### config.mk
export PLATFORM = asap7
export DESIGN_NAME = serial_divider_core_flat
export DESIGN_NICKNAME = d
export VERILOG_FILES = /design/src/rtl/serial_divider_pkg.sv /design/src/rtl/serial_divider_if.sv /design/src/rtl/serial_divider_step.sv /design/src/rtl/serial_divider_core.sv /design/src/flat_wrapper.sv
export SDC_FILE = /design/constraint.sdc
export NUM_CORES = 1
export LEC_CHECK = 0
export ABC_AREA = 1
export BUFFER_PORTS_ARGS = -buffer_cell BUFx2_ASAP7_75t_R
export CAP_MARGIN = 15
export CORE_ASPECT_RATIO = 1.75
export CORE_MARGIN = 1
export CORE_UTILIZATION = 50
export CORNER = TC
export CTS_BUF_LIST = BUFx4_ASAP7_75t_R
export DETAILED_ROUTE_END_ITERATION = 6
export PLACE_DENSITY_LB_ADDON = 0.2
export SYNTH_ARGS = -nofsm -noshare
export SYNTH_HDL_FRONTEND = slang
export SYNTH_SLANG_ARGS = --single-unit
### constraint.sdc
# times in ps, capacitances in fF
create_clock -name clk_i -period 960 [get_ports clk_i]
set_input_delay 96 -clock clk_i [delete_from_list [all_inputs] [get_ports clk_i]]
set_output_delay 96 -clock clk_i [all_outputs]
set_load 5 [all_outputs]
### src/rtl/serial_divider_pkg.sv
// rtl/serial_divider_pkg.sv - shared types and constants for the serial divider
//
// Purpose: state encoding, default operand width and the divide-by-zero
//          quotient constant used by the serial divider core.
// Ports:   none (package).
package serial_divider_pkg;

   localparam int XLEN_DEFAULT = 32;

   // Quotient reported for a zero divisor; sliced down to XLEN where used.
   localparam logic [63:0] DBZ_QUOTIENT = '1;

   typedef enum logic [1:0] {
      ST_IDLE  = 2'd0,
      ST_RUN   = 2'd1,
      ST_FIXUP = 2'd2
   } state_e;

endpackage

### src/rtl/serial_divider_if.sv
// rtl/serial_divider_if.sv - request/result bundle between register block and divider
//
// Purpose: groups the start request, operands and results of the divider.
// Signals: start_i, dividend_i, divisor_i  (register block -> core)
//          quotient_o, remainder_o, busy_o, fini_o, dbz_o  (core -> register block)
// Modports: master = register block side, slave = divider core side.
interface serial_divider_if
   import serial_divider_pkg::*;
#(
   parameter int XLEN = XLEN_DEFAULT
);
   logic            start_i;
   logic [XLEN-1:0] dividend_i;
   logic [XLEN-1:0] divisor_i;
   logic [XLEN-1:0] quotient_o;
   logic [XLEN-1:0] remainder_o;
   logic            busy_o;
   logic            fini_o;
   logic            dbz_o;

   modport master (
      output start_i, dividend_i, divisor_i,
      input  quotient_o, remainder_o, busy_o, fini_o, dbz_o
   );

   modport slave (
      input  start_i, dividend_i, divisor_i,
      output quotient_o, remainder_o, busy_o, fini_o, dbz_o
   );

endinterface

### src/rtl/serial_divider_step.sv
// rtl/serial_divider_step.sv - one combinational restoring-division step
//
// Purpose: shifts {rem, dvd} left by one, trial-subtracts the divisor and
//          restores on a negative result.
// Ports:   rem_i     partial remainder
//          dvd_i     dividend shift register (MSB enters the remainder)
//          divisor_i divisor
//          rem_o     next partial remainder
//          dvd_o     dvd_i shifted left, without the new LSB
//          qbit_o    new quotient bit (the LSB to append to dvd_o)
module serial_divider_step
   import serial_divider_pkg::*;
#(
   parameter int XLEN = XLEN_DEFAULT
) (
   input  logic [XLEN-1:0] rem_i,
   input  logic [XLEN-1:0] dvd_i,
   input  logic [XLEN-1:0] divisor_i,
   output logic [XLEN-1:0] rem_o,
   output logic [XLEN-2:0] dvd_o,
   output logic            qbit_o
);

   logic [XLEN:0] rem_shift;
   logic [XLEN:0] trial;

   always_comb begin
      // One extra bit keeps the borrow visible even for divisors >= 2^(XLEN-1).
      rem_shift = {rem_i, dvd_i[XLEN-1]};
      trial     = rem_shift - {1'b0, divisor_i};
      qbit_o    = ~trial[XLEN];
      rem_o     = qbit_o ? trial[XLEN-1:0] : rem_shift[XLEN-1:0];
      dvd_o     = dvd_i[XLEN-2:0];
   end

endmodule

### src/rtl/serial_divider_core.sv
// rtl/serial_divider_core.sv - radix-2 restoring divider, one quotient bit per clock
//
// Purpose: XLEN-bit unsigned divide (signed when SERIAL_DIVIDER_SIGNED_EN is
//          defined). Results and flags are registered and held until the next
//          completion.
// Ports:   clk_i    clock, rising edge
//          reset_i  asynchronous active-high reset
//          div_if   slave side of serial_divider_if:
//                   start_i/dividend_i/divisor_i in,
//                   quotient_o/remainder_o/busy_o/fini_o/dbz_o out
// Config:  SERIAL_DIVIDER_SIGNED_EN - two's complement operands, adds the
//          FIXUP state (latency XLEN+1 instead of XLEN).
module serial_divider_core
   import serial_divider_pkg::*;
#(
   parameter int XLEN = XLEN_DEFAULT,
   parameter int CNTW = $clog2(XLEN)
) (
   input  logic           clk_i,
   input  logic           reset_i,
   serial_divider_if.slave div_if
);

   localparam logic [CNTW-1:0] CNT_LAST = CNTW'(XLEN - 1);

   state_e          state_q;
   logic [CNTW-1:0] count_q;
   logic [XLEN-1:0] rem_q;
   logic [XLEN-1:0] dvd_q;
   logic [XLEN-1:0] div_q;
   logic            zero_div_q;
   logic [XLEN-1:0] quotient_q;
   logic [XLEN-1:0] remainder_q;
   logic            busy_q;
   logic            fini_q;
   logic            dbz_q;

   logic [XLEN-1:0] rem_d;
   logic [XLEN-2:0] dvd_shift_d;
   logic            qbit_d;

`ifdef SERIAL_DIVIDER_SIGNED_EN
   logic [XLEN-1:0] orig_dvd_q;
   logic            dvd_neg_q;
   logic            div_neg_q;

   // Most-negative maps to itself, which read as unsigned is its magnitude.
   function automatic logic [XLEN-1:0] abs_val(input logic [XLEN-1:0] v);
      return v[XLEN-1] ? -v : v;
   endfunction
`endif

   serial_divider_step #(.XLEN(XLEN)) u_step (
      .rem_i     (rem_q),
      .dvd_i     (dvd_q),
      .divisor_i (div_q),
      .rem_o     (rem_d),
      .dvd_o     (dvd_shift_d),
      .qbit_o    (qbit_d)
   );

   always_ff @(posedge clk_i or posedge reset_i) begin
      if (reset_i) begin
         state_q     <= ST_IDLE;
         count_q     <= '0;
         rem_q       <= '0;
         dvd_q       <= '0;
         div_q       <= '0;
         zero_div_q  <= 1'b0;
         quotient_q  <= '0;
         remainder_q <= '0;
         busy_q      <= 1'b0;
         fini_q      <= 1'b0;
         dbz_q       <= 1'b0;
`ifdef SERIAL_DIVIDER_SIGNED_EN
         orig_dvd_q  <= '0;
         dvd_neg_q   <= 1'b0;
         div_neg_q   <= 1'b0;
`endif
      end else begin
         case (state_q)
            ST_IDLE: begin
               if (div_if.start_i) begin
`ifdef SERIAL_DIVIDER_SIGNED_EN
                  dvd_q      <= abs_val(div_if.dividend_i);
                  div_q      <= abs_val(div_if.divisor_i);
                  dvd_neg_q  <= div_if.dividend_i[XLEN-1];
                  div_neg_q  <= div_if.divisor_i[XLEN-1];
                  orig_dvd_q <= div_if.dividend_i;
`else
                  dvd_q      <= div_if.dividend_i;
                  div_q      <= div_if.divisor_i;
`endif
                  zero_div_q <= (div_if.divisor_i == '0);
                  rem_q      <= '0;
                  count_q    <= CNT_LAST;
                  fini_q     <= 1'b0;
                  dbz_q      <= 1'b0;
                  busy_q     <= 1'b1;
                  state_q    <= ST_RUN;
               end
            end

            ST_RUN: begin
               rem_q   <= rem_d;
               dvd_q   <= {dvd_shift_d, qbit_d};
               count_q <= count_q - CNTW'(1);
               if (count_q == '0) begin
`ifdef SERIAL_DIVIDER_SIGNED_EN
                  state_q <= ST_FIXUP;
`else
                  // A zero divisor needs no special case here: every trial
                  // succeeds, giving all-ones and the dividend as remainder.
                  quotient_q  <= {dvd_shift_d, qbit_d};
                  remainder_q <= rem_d;
                  dbz_q       <= zero_div_q;
                  fini_q      <= 1'b1;
                  busy_q      <= 1'b0;
                  state_q     <= ST_IDLE;
`endif
               end
            end

`ifdef SERIAL_DIVIDER_SIGNED_EN
            ST_FIXUP: begin
               if (zero_div_q) begin
                  // The magnitude path would return |dividend|; report the original.
                  quotient_q  <= XLEN'(DBZ_QUOTIENT);
                  remainder_q <= orig_dvd_q;
               end else begin
                  quotient_q  <= (dvd_neg_q ^ div_neg_q) ? -dvd_q : dvd_q;
                  remainder_q <= dvd_neg_q ? -rem_q : rem_q;
               end
               dbz_q   <= zero_div_q;
               fini_q  <= 1'b1;
               busy_q  <= 1'b0;
               state_q <= ST_IDLE;
            end
`endif

            default: state_q <= ST_IDLE;
         endcase
      end
   end

   assign div_if.quotient_o  = quotient_q;
   assign div_if.remainder_o = remainder_q;
   assign div_if.busy_o      = busy_q;
   assign div_if.fini_o      = fini_q;
   assign div_if.dbz_o       = dbz_q;

endmodule

### src/flat_wrapper.sv
// flat-port wrapper written by rule: the top's interface ports become plain ports
module serial_divider_core_flat import serial_divider_pkg::*;
#(
   parameter int XLEN = XLEN_DEFAULT,
   parameter int CNTW = $clog2(XLEN)
)
  (clk_i, reset_i, div_if_start_i, div_if_dividend_i, div_if_divisor_i, div_if_quotient_o, div_if_remainder_o, div_if_busy_o, div_if_fini_o, div_if_dbz_o);
  serial_divider_if #(.XLEN(XLEN)) div_if_i ();
  input  logic clk_i;
  input  logic reset_i;
  input wire logic [$bits(div_if_i.start_i)-1:0] div_if_start_i;
  input wire logic [$bits(div_if_i.dividend_i)-1:0] div_if_dividend_i;
  input wire logic [$bits(div_if_i.divisor_i)-1:0] div_if_divisor_i;
  output wire logic [$bits(div_if_i.quotient_o)-1:0] div_if_quotient_o;
  output wire logic [$bits(div_if_i.remainder_o)-1:0] div_if_remainder_o;
  output wire logic [$bits(div_if_i.busy_o)-1:0] div_if_busy_o;
  output wire logic [$bits(div_if_i.fini_o)-1:0] div_if_fini_o;
  output wire logic [$bits(div_if_i.dbz_o)-1:0] div_if_dbz_o;
  assign div_if_i.start_i = div_if_start_i;
  assign div_if_i.dividend_i = div_if_dividend_i;
  assign div_if_i.divisor_i = div_if_divisor_i;
  assign div_if_quotient_o = div_if_i.quotient_o;
  assign div_if_remainder_o = div_if_i.remainder_o;
  assign div_if_busy_o = div_if_i.busy_o;
  assign div_if_fini_o = div_if_i.fini_o;
  assign div_if_dbz_o = div_if_i.dbz_o;
  serial_divider_core #(.XLEN(XLEN), .CNTW(CNTW)) u_core (.clk_i(clk_i), .reset_i(reset_i), .div_if(div_if_i));
endmodule
==> metrics.yaml, run 1 <==
ios: 134
crit_arrival_ps: 705
via_per_inst: 6.60
core_um2: 317
r2r_cells: 8
grt-busiest-layer: "M3"
synth_area_leaders: "DFFASRHQNx1 (40%), AOI21x1 (9.3%), NOR2x1 (8.1%), OAI21x1 (8.0%), AO21x1 (6.0%)"
ant_nets: 0
grt_overflow: 0
numCtsBuffers: 17
ys_warn_count: 1
hold_class: "in2async"
grtUsagem3_pct: 24.5
wl_per_cell_um: 2.02
synth-seq-area-share_pct: 39.7
synth_comb_area_leader: "compound AO/OA/AOI/OAI gates"
slew_headroom_pct: 15.3
hpwlAfterDp_um: 2650
portBuffers: 133
crit_fanout: 41
cts.sinks: 169
drc: 0
syn_area_um2: 161
use_m2_pct: 20.6
period_share_pct: 67.6
final_layout_size_suffix_gt1_share_pct: 18.0
ys_seq_elements: 169
r2r-start: "u_core.div_if.busy_o"
tightest_slew_ps: 271
fin_setup_tns_ps: 0
synthXorXnorAreaFrac_pct: 5.87
hold_buffers: 0
track_usage_pct: 10.6
die_y_um: 25.8
first_pass_iters: 4
fin_util_pct: 58.0
final_cells: 1694
criticalPathCategory: "reg2reg"
crit_path_end_kind: "flip-flop"
synth_compound_area_share_pct: 26.5
die-area_um2: 401
syn_area_per_cell_um2: 0.131
nets: 1575
crit_required_ps: 1016
yosysTopAreaCell: "DFFASRHQNx1"
cts_tree: "built"
post-cts-setup-buffer-count: 0
syn_to_final_growth_pct: 14.1
cts_resized: 0
clockRootBuffer: "BUFx4"
grt_pass1_vias: 10600
min_period_ps: 649
grt_pass1_wl_um: 5420
path_clk_slew_ps: 30
num_antenna_cells: 0
maxCapViolations: 0
maxSlewViolCount: 0
outcome: "completed"
h-tree-depth: 4
clockBufferDepth: 2
crit_path_start: "u_core.div_if.busy_o"
drt_iter0_drc: 198
vias: 11200
num_rows: 87
place_congestion: 0.564
die_w_um: 15.6
yosys.area_share.simple_pct: 19.5
setup_viol: 0
fin_skew_ps: 7.43
fmax_ghz: 1.54
netlist_instances: 1230
use_m4_pct: 3.15
start_util_pct: 50.9
cp-start-kind: "flip-flop"
synth_fa_ha_area_share_pct: 0.127
drt-total-wl_um: 3420
hold_viol_final: 0
synth.top_cell.area_share_pct: 39.7
clock_latency_ps: 82
rsz0062_at_grt: "no"
synth_cell_types: 28
grt_max_degree: 107
placed_cells: 1662
cells by family (layout without fill, tap and decap cells):
logic type,Yosys count,count (layout)
compound gates,390,390
simple gates,346,346
buf+inv,264,386
flops,169,169
xor+xnor,59,59
fa+ha+maj,1,1
other cells,1,169
cells in the mapped netlist (all sizes together):
master,count
OA21,3
XOR2,46
OR3,2
AOI22,1
AO21,111
OAI22,3
BUF,52
AND2,27
NAND2,108
NAND3,7
XNOR2,13
OAI21,111
INV,212
AOI21,129
FA,1
OR2,1
OR4,3
AO22,32
NOR2,154
DFFASRHQN,169
AND3,39
OR5,5
TIEHI,1
per-layer routing:
layer,wire (um),vias to the layer above
M3,1930,560
M6,0,0
M7,0,-
M5,105,0
M4,296,81
M1,-,4314
M2,1090,6225
cell type report:
cell class / instances / area, um^2
tie: 169 / 7.39
sequential: 169 / 64.1
fill: 1810 / 133
timing repair buffer: 142 / 10.6
multi-input combinational: 796 / 83.9
clock inverter: 14 / 1.87
inverter: 212 / 9.32
tap: 174 / 5.07
clock buffer: 18 / 1.84
layout by cell type, fill, tap and decap left out, types with 2 or more instances in the layout:
cell type and instances:
INVx1 211, DFFASRHQNx1 169, TIEHIx1 169, NOR2x1 150, BUFx2 133, AOI21x1 129, AO21x1 111, OAI21x1 111
NAND2x1 104, XOR2x2 46, AND3x1 39, AO22x1 32, AND2x2 27, BUFx4 18, XNOR2x2 13, NAND3x1 7
BUFx3 7, OR5x1 5, NOR2x2 4, NAND2x2 4, INVx5 4, OAI22x1 3, OR4x1 3, OA21x2 3
OR3x1 2, INVx4 2, INVx2 2, INVx8 2, CKINVDCx6p67 2, INVx3 2, BUFx6f 2
per-stage QoR:
step                      hold WS (ps)  instance area (um^2)  worst slack (ps)
final                             27.3                   184               311
after global routing              23.7                   184               290
after CTS                         27.1                   184               332
after detailed placement          57.5                   180               340
after global placement            56.5                   180               349
after floorplan                   54.0                   169               404
state kept, by name (all words and copies together), names as in the netlist:
signal                     count
u_core.div_if.fini_o           1
u_core.zero_div_q              1
u_core.div_q                  32
u_core.rem_q                  32
u_core.count_q                 5
u_core.div_if.busy_o           1
u_core.dvd_q                  32
u_core.div_if.remainder_o     32
u_core.div_if.dbz_o            1
u_core.div_if.quotient_o      32
final timing paths:
path / endpoint / slack [ps]
setup / recovery: u_core.div_if.dbz_o / 311
max in group asynchronous: u_core.div_if.remainder_o[21] / 759
setup reg to reg: u_core.div_if.dbz_o / 311
hold / removal: u_core.dvd_q[19] / 27
hold reg to reg: u_core.div_if.dbz_o / 56
min in group clk_i: u_core.div_q[20] / 32
critical path: stages, from the launching register on:
cell,delay [ps]
DFFASRHQNx1,60
BUFx3,50
INVx1,30
BUFx3,50
AND3x1,50
AND3x1,35
AND2x2,83
INVx1,145
OAI22x1,43
Power of run 1 is left out: the tool's default activity adds up to more than one toggle a clock period on the data nets, which glitch-free logic cannot reach.
==> inputs of run 2 (changes only) <==
==> constraint.sdc (replaced) <==
# times in ps, capacitances in fF
create_clock -name clk_i -period 630 [get_ports clk_i]
set_input_delay 63 -clock clk_i [delete_from_list [all_inputs] [get_ports clk_i]]
set_output_delay 63 -clock clk_i [all_outputs]
set_load 5 [all_outputs]
==> run 2 against run 1 <==
  * Hold slack worse by 19 ps
  * Critical path type unchanged
  * First-iteration DRC count decreased by 12%
  * Core utilization grew 0.83 points
  * Final area increased by 1.4%
  * Worst setup slack got worse by 220 ps
  * Global-route usage up 0.33 points
==> metrics.yaml, run 2 (synthesis gave the netlist of run 1 again) <==
wl_per_cell_um: 2.05
drt_iter0_drc: 174
clockBufferDepth: 2
syn_to_final_growth_pct: 15.7
setup_viol: 0
nets: 1603
tightest_slew_ps: 276
drt-total-wl_um: 3530
outcome: "completed"
clockRootBuffer: "BUFx4"
maxSlewViolCount: 0
criticalPathCategory: "reg2reg"
min_period_ps: 542
start_util_pct: 50.9
h-tree-depth: 4
grt_pass1_vias: 10900
cts_tree: "built"
cts_resized: 0
num_rows: 87
hold_viol_final: 0
mostFrequentLayoutCells: "INVx1 (211), DFFASRHQNx1 (169), TIEHIx1 (169)"
die-area_um2: 401
die_w_um: 15.6
hold_class: "in2async"
die_y_um: 25.8
track_usage_pct: 10.9
crit_arrival_ps: 606
place_congestion: 0.563
vias: 11400
crit_required_ps: 694
hold_buffers: 27
wl_m2_um: 1150
crit_path_start: "u_core.dvd_q[31]"
crit_path_end_kind: "flip-flop"
core_um2: 317
fin_setup_tns_ps: 0
path_clk_slew_ps: 29
portBuffers: 133
final_layout_size_suffix_gt1_share_pct: 19.4
maxCapViolations: 0
crit_chain: "INVx1, NOR2x1, FAx1, NAND2x1, AOI21x1, NAND2x1, AOI21x1, OAI21x1, NAND3x1, NAND2x2, INVx1, AO21x1"
wl_m4_um: 274
fin_skew_ps: 7.70
wl_m3_um: 2000
cts.sinks: 169
max_stage_delay_ps: 104
crit_fanout: 18
cp-start-kind: "flip-flop"
clock_latency_ps: 84
via_per_inst: 6.61
grt_pass1_wl_um: 5590
first_pass_iters: 3
drc: 0
layout_commonest_cell: "INVx1"
slew_headroom_pct: 13.7
hpwlAfterDp_um: 2640
r2r-start: "u_core.dvd_q[31]"
fmax_ghz: 1.84
numCtsBuffers: 17
period_share_pct: 86.0
rsz0062_at_grt: "no"
worst-path-buf-inv: 2
post-cts-setup-buffer-count: 0
ant_nets: 0
path_delay_family: "simple AND/OR/NAND/NOR gates"
grt_max_degree: 124
worst_path_max_delay_cell: "NAND3x1"
grt_overflow: 0
num_antenna_cells: 0
ios: 134
[run 2: stage by stage]
stage,hold WS (ps),std cells,setup WS [ps],cell area [um^2],util [%]
4_1_cts,6.83,1722,91.9,187,58.9
2_1_floorplan,54.0,1398,107,169,-
6_report,8.76,1722,88.0,187,58.9
3_3_place_gp,56.2,1662,103,180,56.9
3_5_place_dp,58.0,1663,96.1,181,57.0
5_1_grt,3.48,1722,63.7,187,58.9
[run 2: worst paths after layout]
| check | end | slack (ps) | depth (start not counted) |
|---|---|---|---|
| min | u_core.div_if.remainder_o[2] | 9 | 3 |
| max reg2reg | u_core.div_if.quotient_o[0] | 88 | 12 |
| min in group clk_i | u_core.dvd_q[3] | 10 | 3 |
| min reg2reg | u_core.div_if.dbz_o | 56 | 1 |
| max | u_core.div_if.quotient_o[0] | 88 | 12 |
| max in group asynchronous | u_core.rem_q[22] | 463 | 4 |
[run 2: worst min-delay path, cell delays in order]
cell and delay [ps]:
BUFx2 15, BUFx2 20, INVx4 31
[run 2: area by class of cell]
type,instances,area (um^2)
Inverter,212,9.32
Tap cell,174,5.07
Sequential cell,169,64.1
Clock inverter,13,2.17
Multi-Input combinational cell,796,83.9
Fill cell,1812,130
Clock buffer,19,1.94
Tie cell,169,7.39
Timing Repair Buffer,170,12.8
[run 2: routing by layer]
metal / share of wire, % / vias to the layer above / global-route usage (%)
M3: 57 / 528 / 25.4
M2: 33 / 6404 / 21.6
M7: 0 / - / 0
M4: 7.8 / 79 / 2.94
M5: 2.6 / 0 / 2.86
M1: - / 4370 / -
M6: 0 / 0 / 0
Power of run 2 is left out for the same reason.
==> inputs of run 3 (changes only) <==
--- a/config.mk
+++ b/config.mk
@@ -13,8 +13,9 @@
 export CORE_UTILIZATION = 50
 export CORNER = TC
 export CTS_BUF_LIST = BUFx4_ASAP7_75t_R
+export CTS_CLUSTER_SIZE = 24
 export DETAILED_ROUTE_END_ITERATION = 6
-export PLACE_DENSITY_LB_ADDON = 0.2
+export PLACE_DENSITY = 0.78
 export SYNTH_ARGS = -nofsm -noshare
 export SYNTH_HDL_FRONTEND = slang
 export SYNTH_SLANG_ARGS = --single-unit
==> run 3 against run 2 <==
  * First-iteration DRC count shrank 0.57%
  * Critical path depth increased by 1
  * Cell count is the same
  * Die area is the same
  * Sequential share of layout area grew 0.086 points
  * Final area fell by 0.25%
  * Non-clock buffer count unchanged
  * Clock-buffer cell count shrank 1
  * Maximum frequency rose by 7.7%
  * Global-route usage down 0.095 points
  * Hold slack got worse by 0.49 ps
  * Critical path type unchanged
  * Critical endpoint is now u_core.rem_q[25]
  * Largest cell class unchanged
==> metrics.yaml, run 3 (synthesis gave the netlist of run 1 again) <==
clockBufferDepth: 2
h-tree-depth: 4
crit_path_end_kind: "flip-flop"
crit_fanout: 18
hold_class: "in2async"
cts_resized: 0
wl_m4_um: 327
vias: 11400
r2r-start: "u_core.dvd_q[31]"
wl_per_cell_um: 2.00
syn_to_final_growth_pct: 15.4
nets: 1603
hpwlAfterDp_um: 2650
maxCapViolations: 0
place_congestion: 0.562
hold_viol_final: 0
num_antenna_cells: 0
tightest_slew_ps: 257
crit_required_ps: 689
maxSlewViolCount: 0
r2r_cells: 13
grt_overflow: 0
period_share_pct: 79.9
layout_commonest_cell: "INVx1"
setup_viol: 0
numCtsBuffers: 17
mostFrequentLayoutCells: "INVx1 (211), DFFASRHQNx1 (169), TIEHIx1 (169)"
drc: 0
die-area_um2: 401
grt_pass1_wl_um: 5580
wl_m3_um: 1940
drt-total-wl_um: 3440
crit_arrival_ps: 562
cp-start-kind: "flip-flop"
via_per_inst: 6.61
first_pass_iters: 4
final_layout_size_suffix_gt1_share_pct: 19.4
clock_latency_ps: 83
cts.sinks: 169
slew_headroom_pct: 19.6
die_w_um: 15.6
drt_iter0_drc: 173
outcome: "completed"
fin_setup_tns_ps: 0
clockRootBuffer: "BUFx4"
fin_skew_ps: 6.67
ant_nets: 0
r2r_slack_ps: 127
wl_m2_um: 1080
die_y_um: 25.8
ios: 134
track_usage_pct: 10.9
criticalPathCategory: "reg2reg"
grt_pass1_vias: 11100
path_clk_slew_ps: 29
core_um2: 317
crit_path_start: "u_core.dvd_q[31]"
num_rows: 87
portBuffers: 133
min_period_ps: 503
start_util_pct: 50.9
r2r_end: "u_core.rem_q[25]"
cts_tree: "built"
rsz0062_at_grt: "no"
fmax_ghz: 1.99
grt_max_degree: 90
run 3: area by class of cell:
| type | count | area [um^2] |
|---|---|---|
| fillers | 1754 | 131 |
| multi-input cells | 796 | 83.9 |
| flip-flops and latches | 169 | 64.1 |
| repair buffers | 170 | 12.8 |
| inverters | 212 | 9.32 |
| tie cells | 169 | 7.39 |
| well taps | 174 | 5.07 |
| clock inverters | 14 | 1.85 |
| clock buffers | 18 | 1.84 |
run 3: how the worst max path moves through the flow:
stage | cells past startpoint | to
after global placement | 13 | u_core.div_if.remainder_o[22]
after global routing | 13 | u_core.div_if.remainder_o[23]
after detailed placement | 13 | u_core.div_if.remainder_o[23]
after floorplan | 1 | u_core.count_q[0]
final | 13 | u_core.rem_q[25]
after CTS | 13 | u_core.rem_q[30]
run 3: through the flow:
step / instance area (um^2) / util (%) / setup slack, ps / cells / hold slack (ps)
2_1_floorplan: 169 / - / 107 / 1398 / 54.0
3_3_place_gp: 180 / 56.9 / 141 / 1663 / 56.3
3_5_place_dp: 181 / 57.0 / 133 / 1664 / 56.5
4_1_cts: 186 / 58.7 / 126 / 1721 / 1.38
5_1_grt: 186 / 58.7 / 99.8 / 1722 / 3.64
6_report: 186 / 58.7 / 127 / 1722 / 8.27
run 3: timing repair:
item                                    CTS  global route
endpoints found under the hold margin    25             1
setup buffers                             0             0
hold buffers                             25             1
endpoints found under the setup margin    0             0
run 3: worst max-delay path: stages (launching register included):
cell and delay, ps:
DFFASRHQNx1 75, INVx1 29, NOR2x1 24, FAx1 44, INVx1 19, NOR2x1 15, OAI21x1 11, OAI21x1 23
AOI21x1 21, OAI21x1 33, NAND2x2 50, NAND2x2 84, OAI21x1 27, OAI21x1 17
run 3: per-layer routing:
metal	share of wire, %	up-vias	GRT usage (%)
M1	-	4370	-
M5	2.6	0	2.87
M2	31	6303	21.3
M6	0	0	0
M7	0	-	0
M3	57	638	25.1
M4	9.5	71	3.19
Power of run 3 is left out for the same reason.
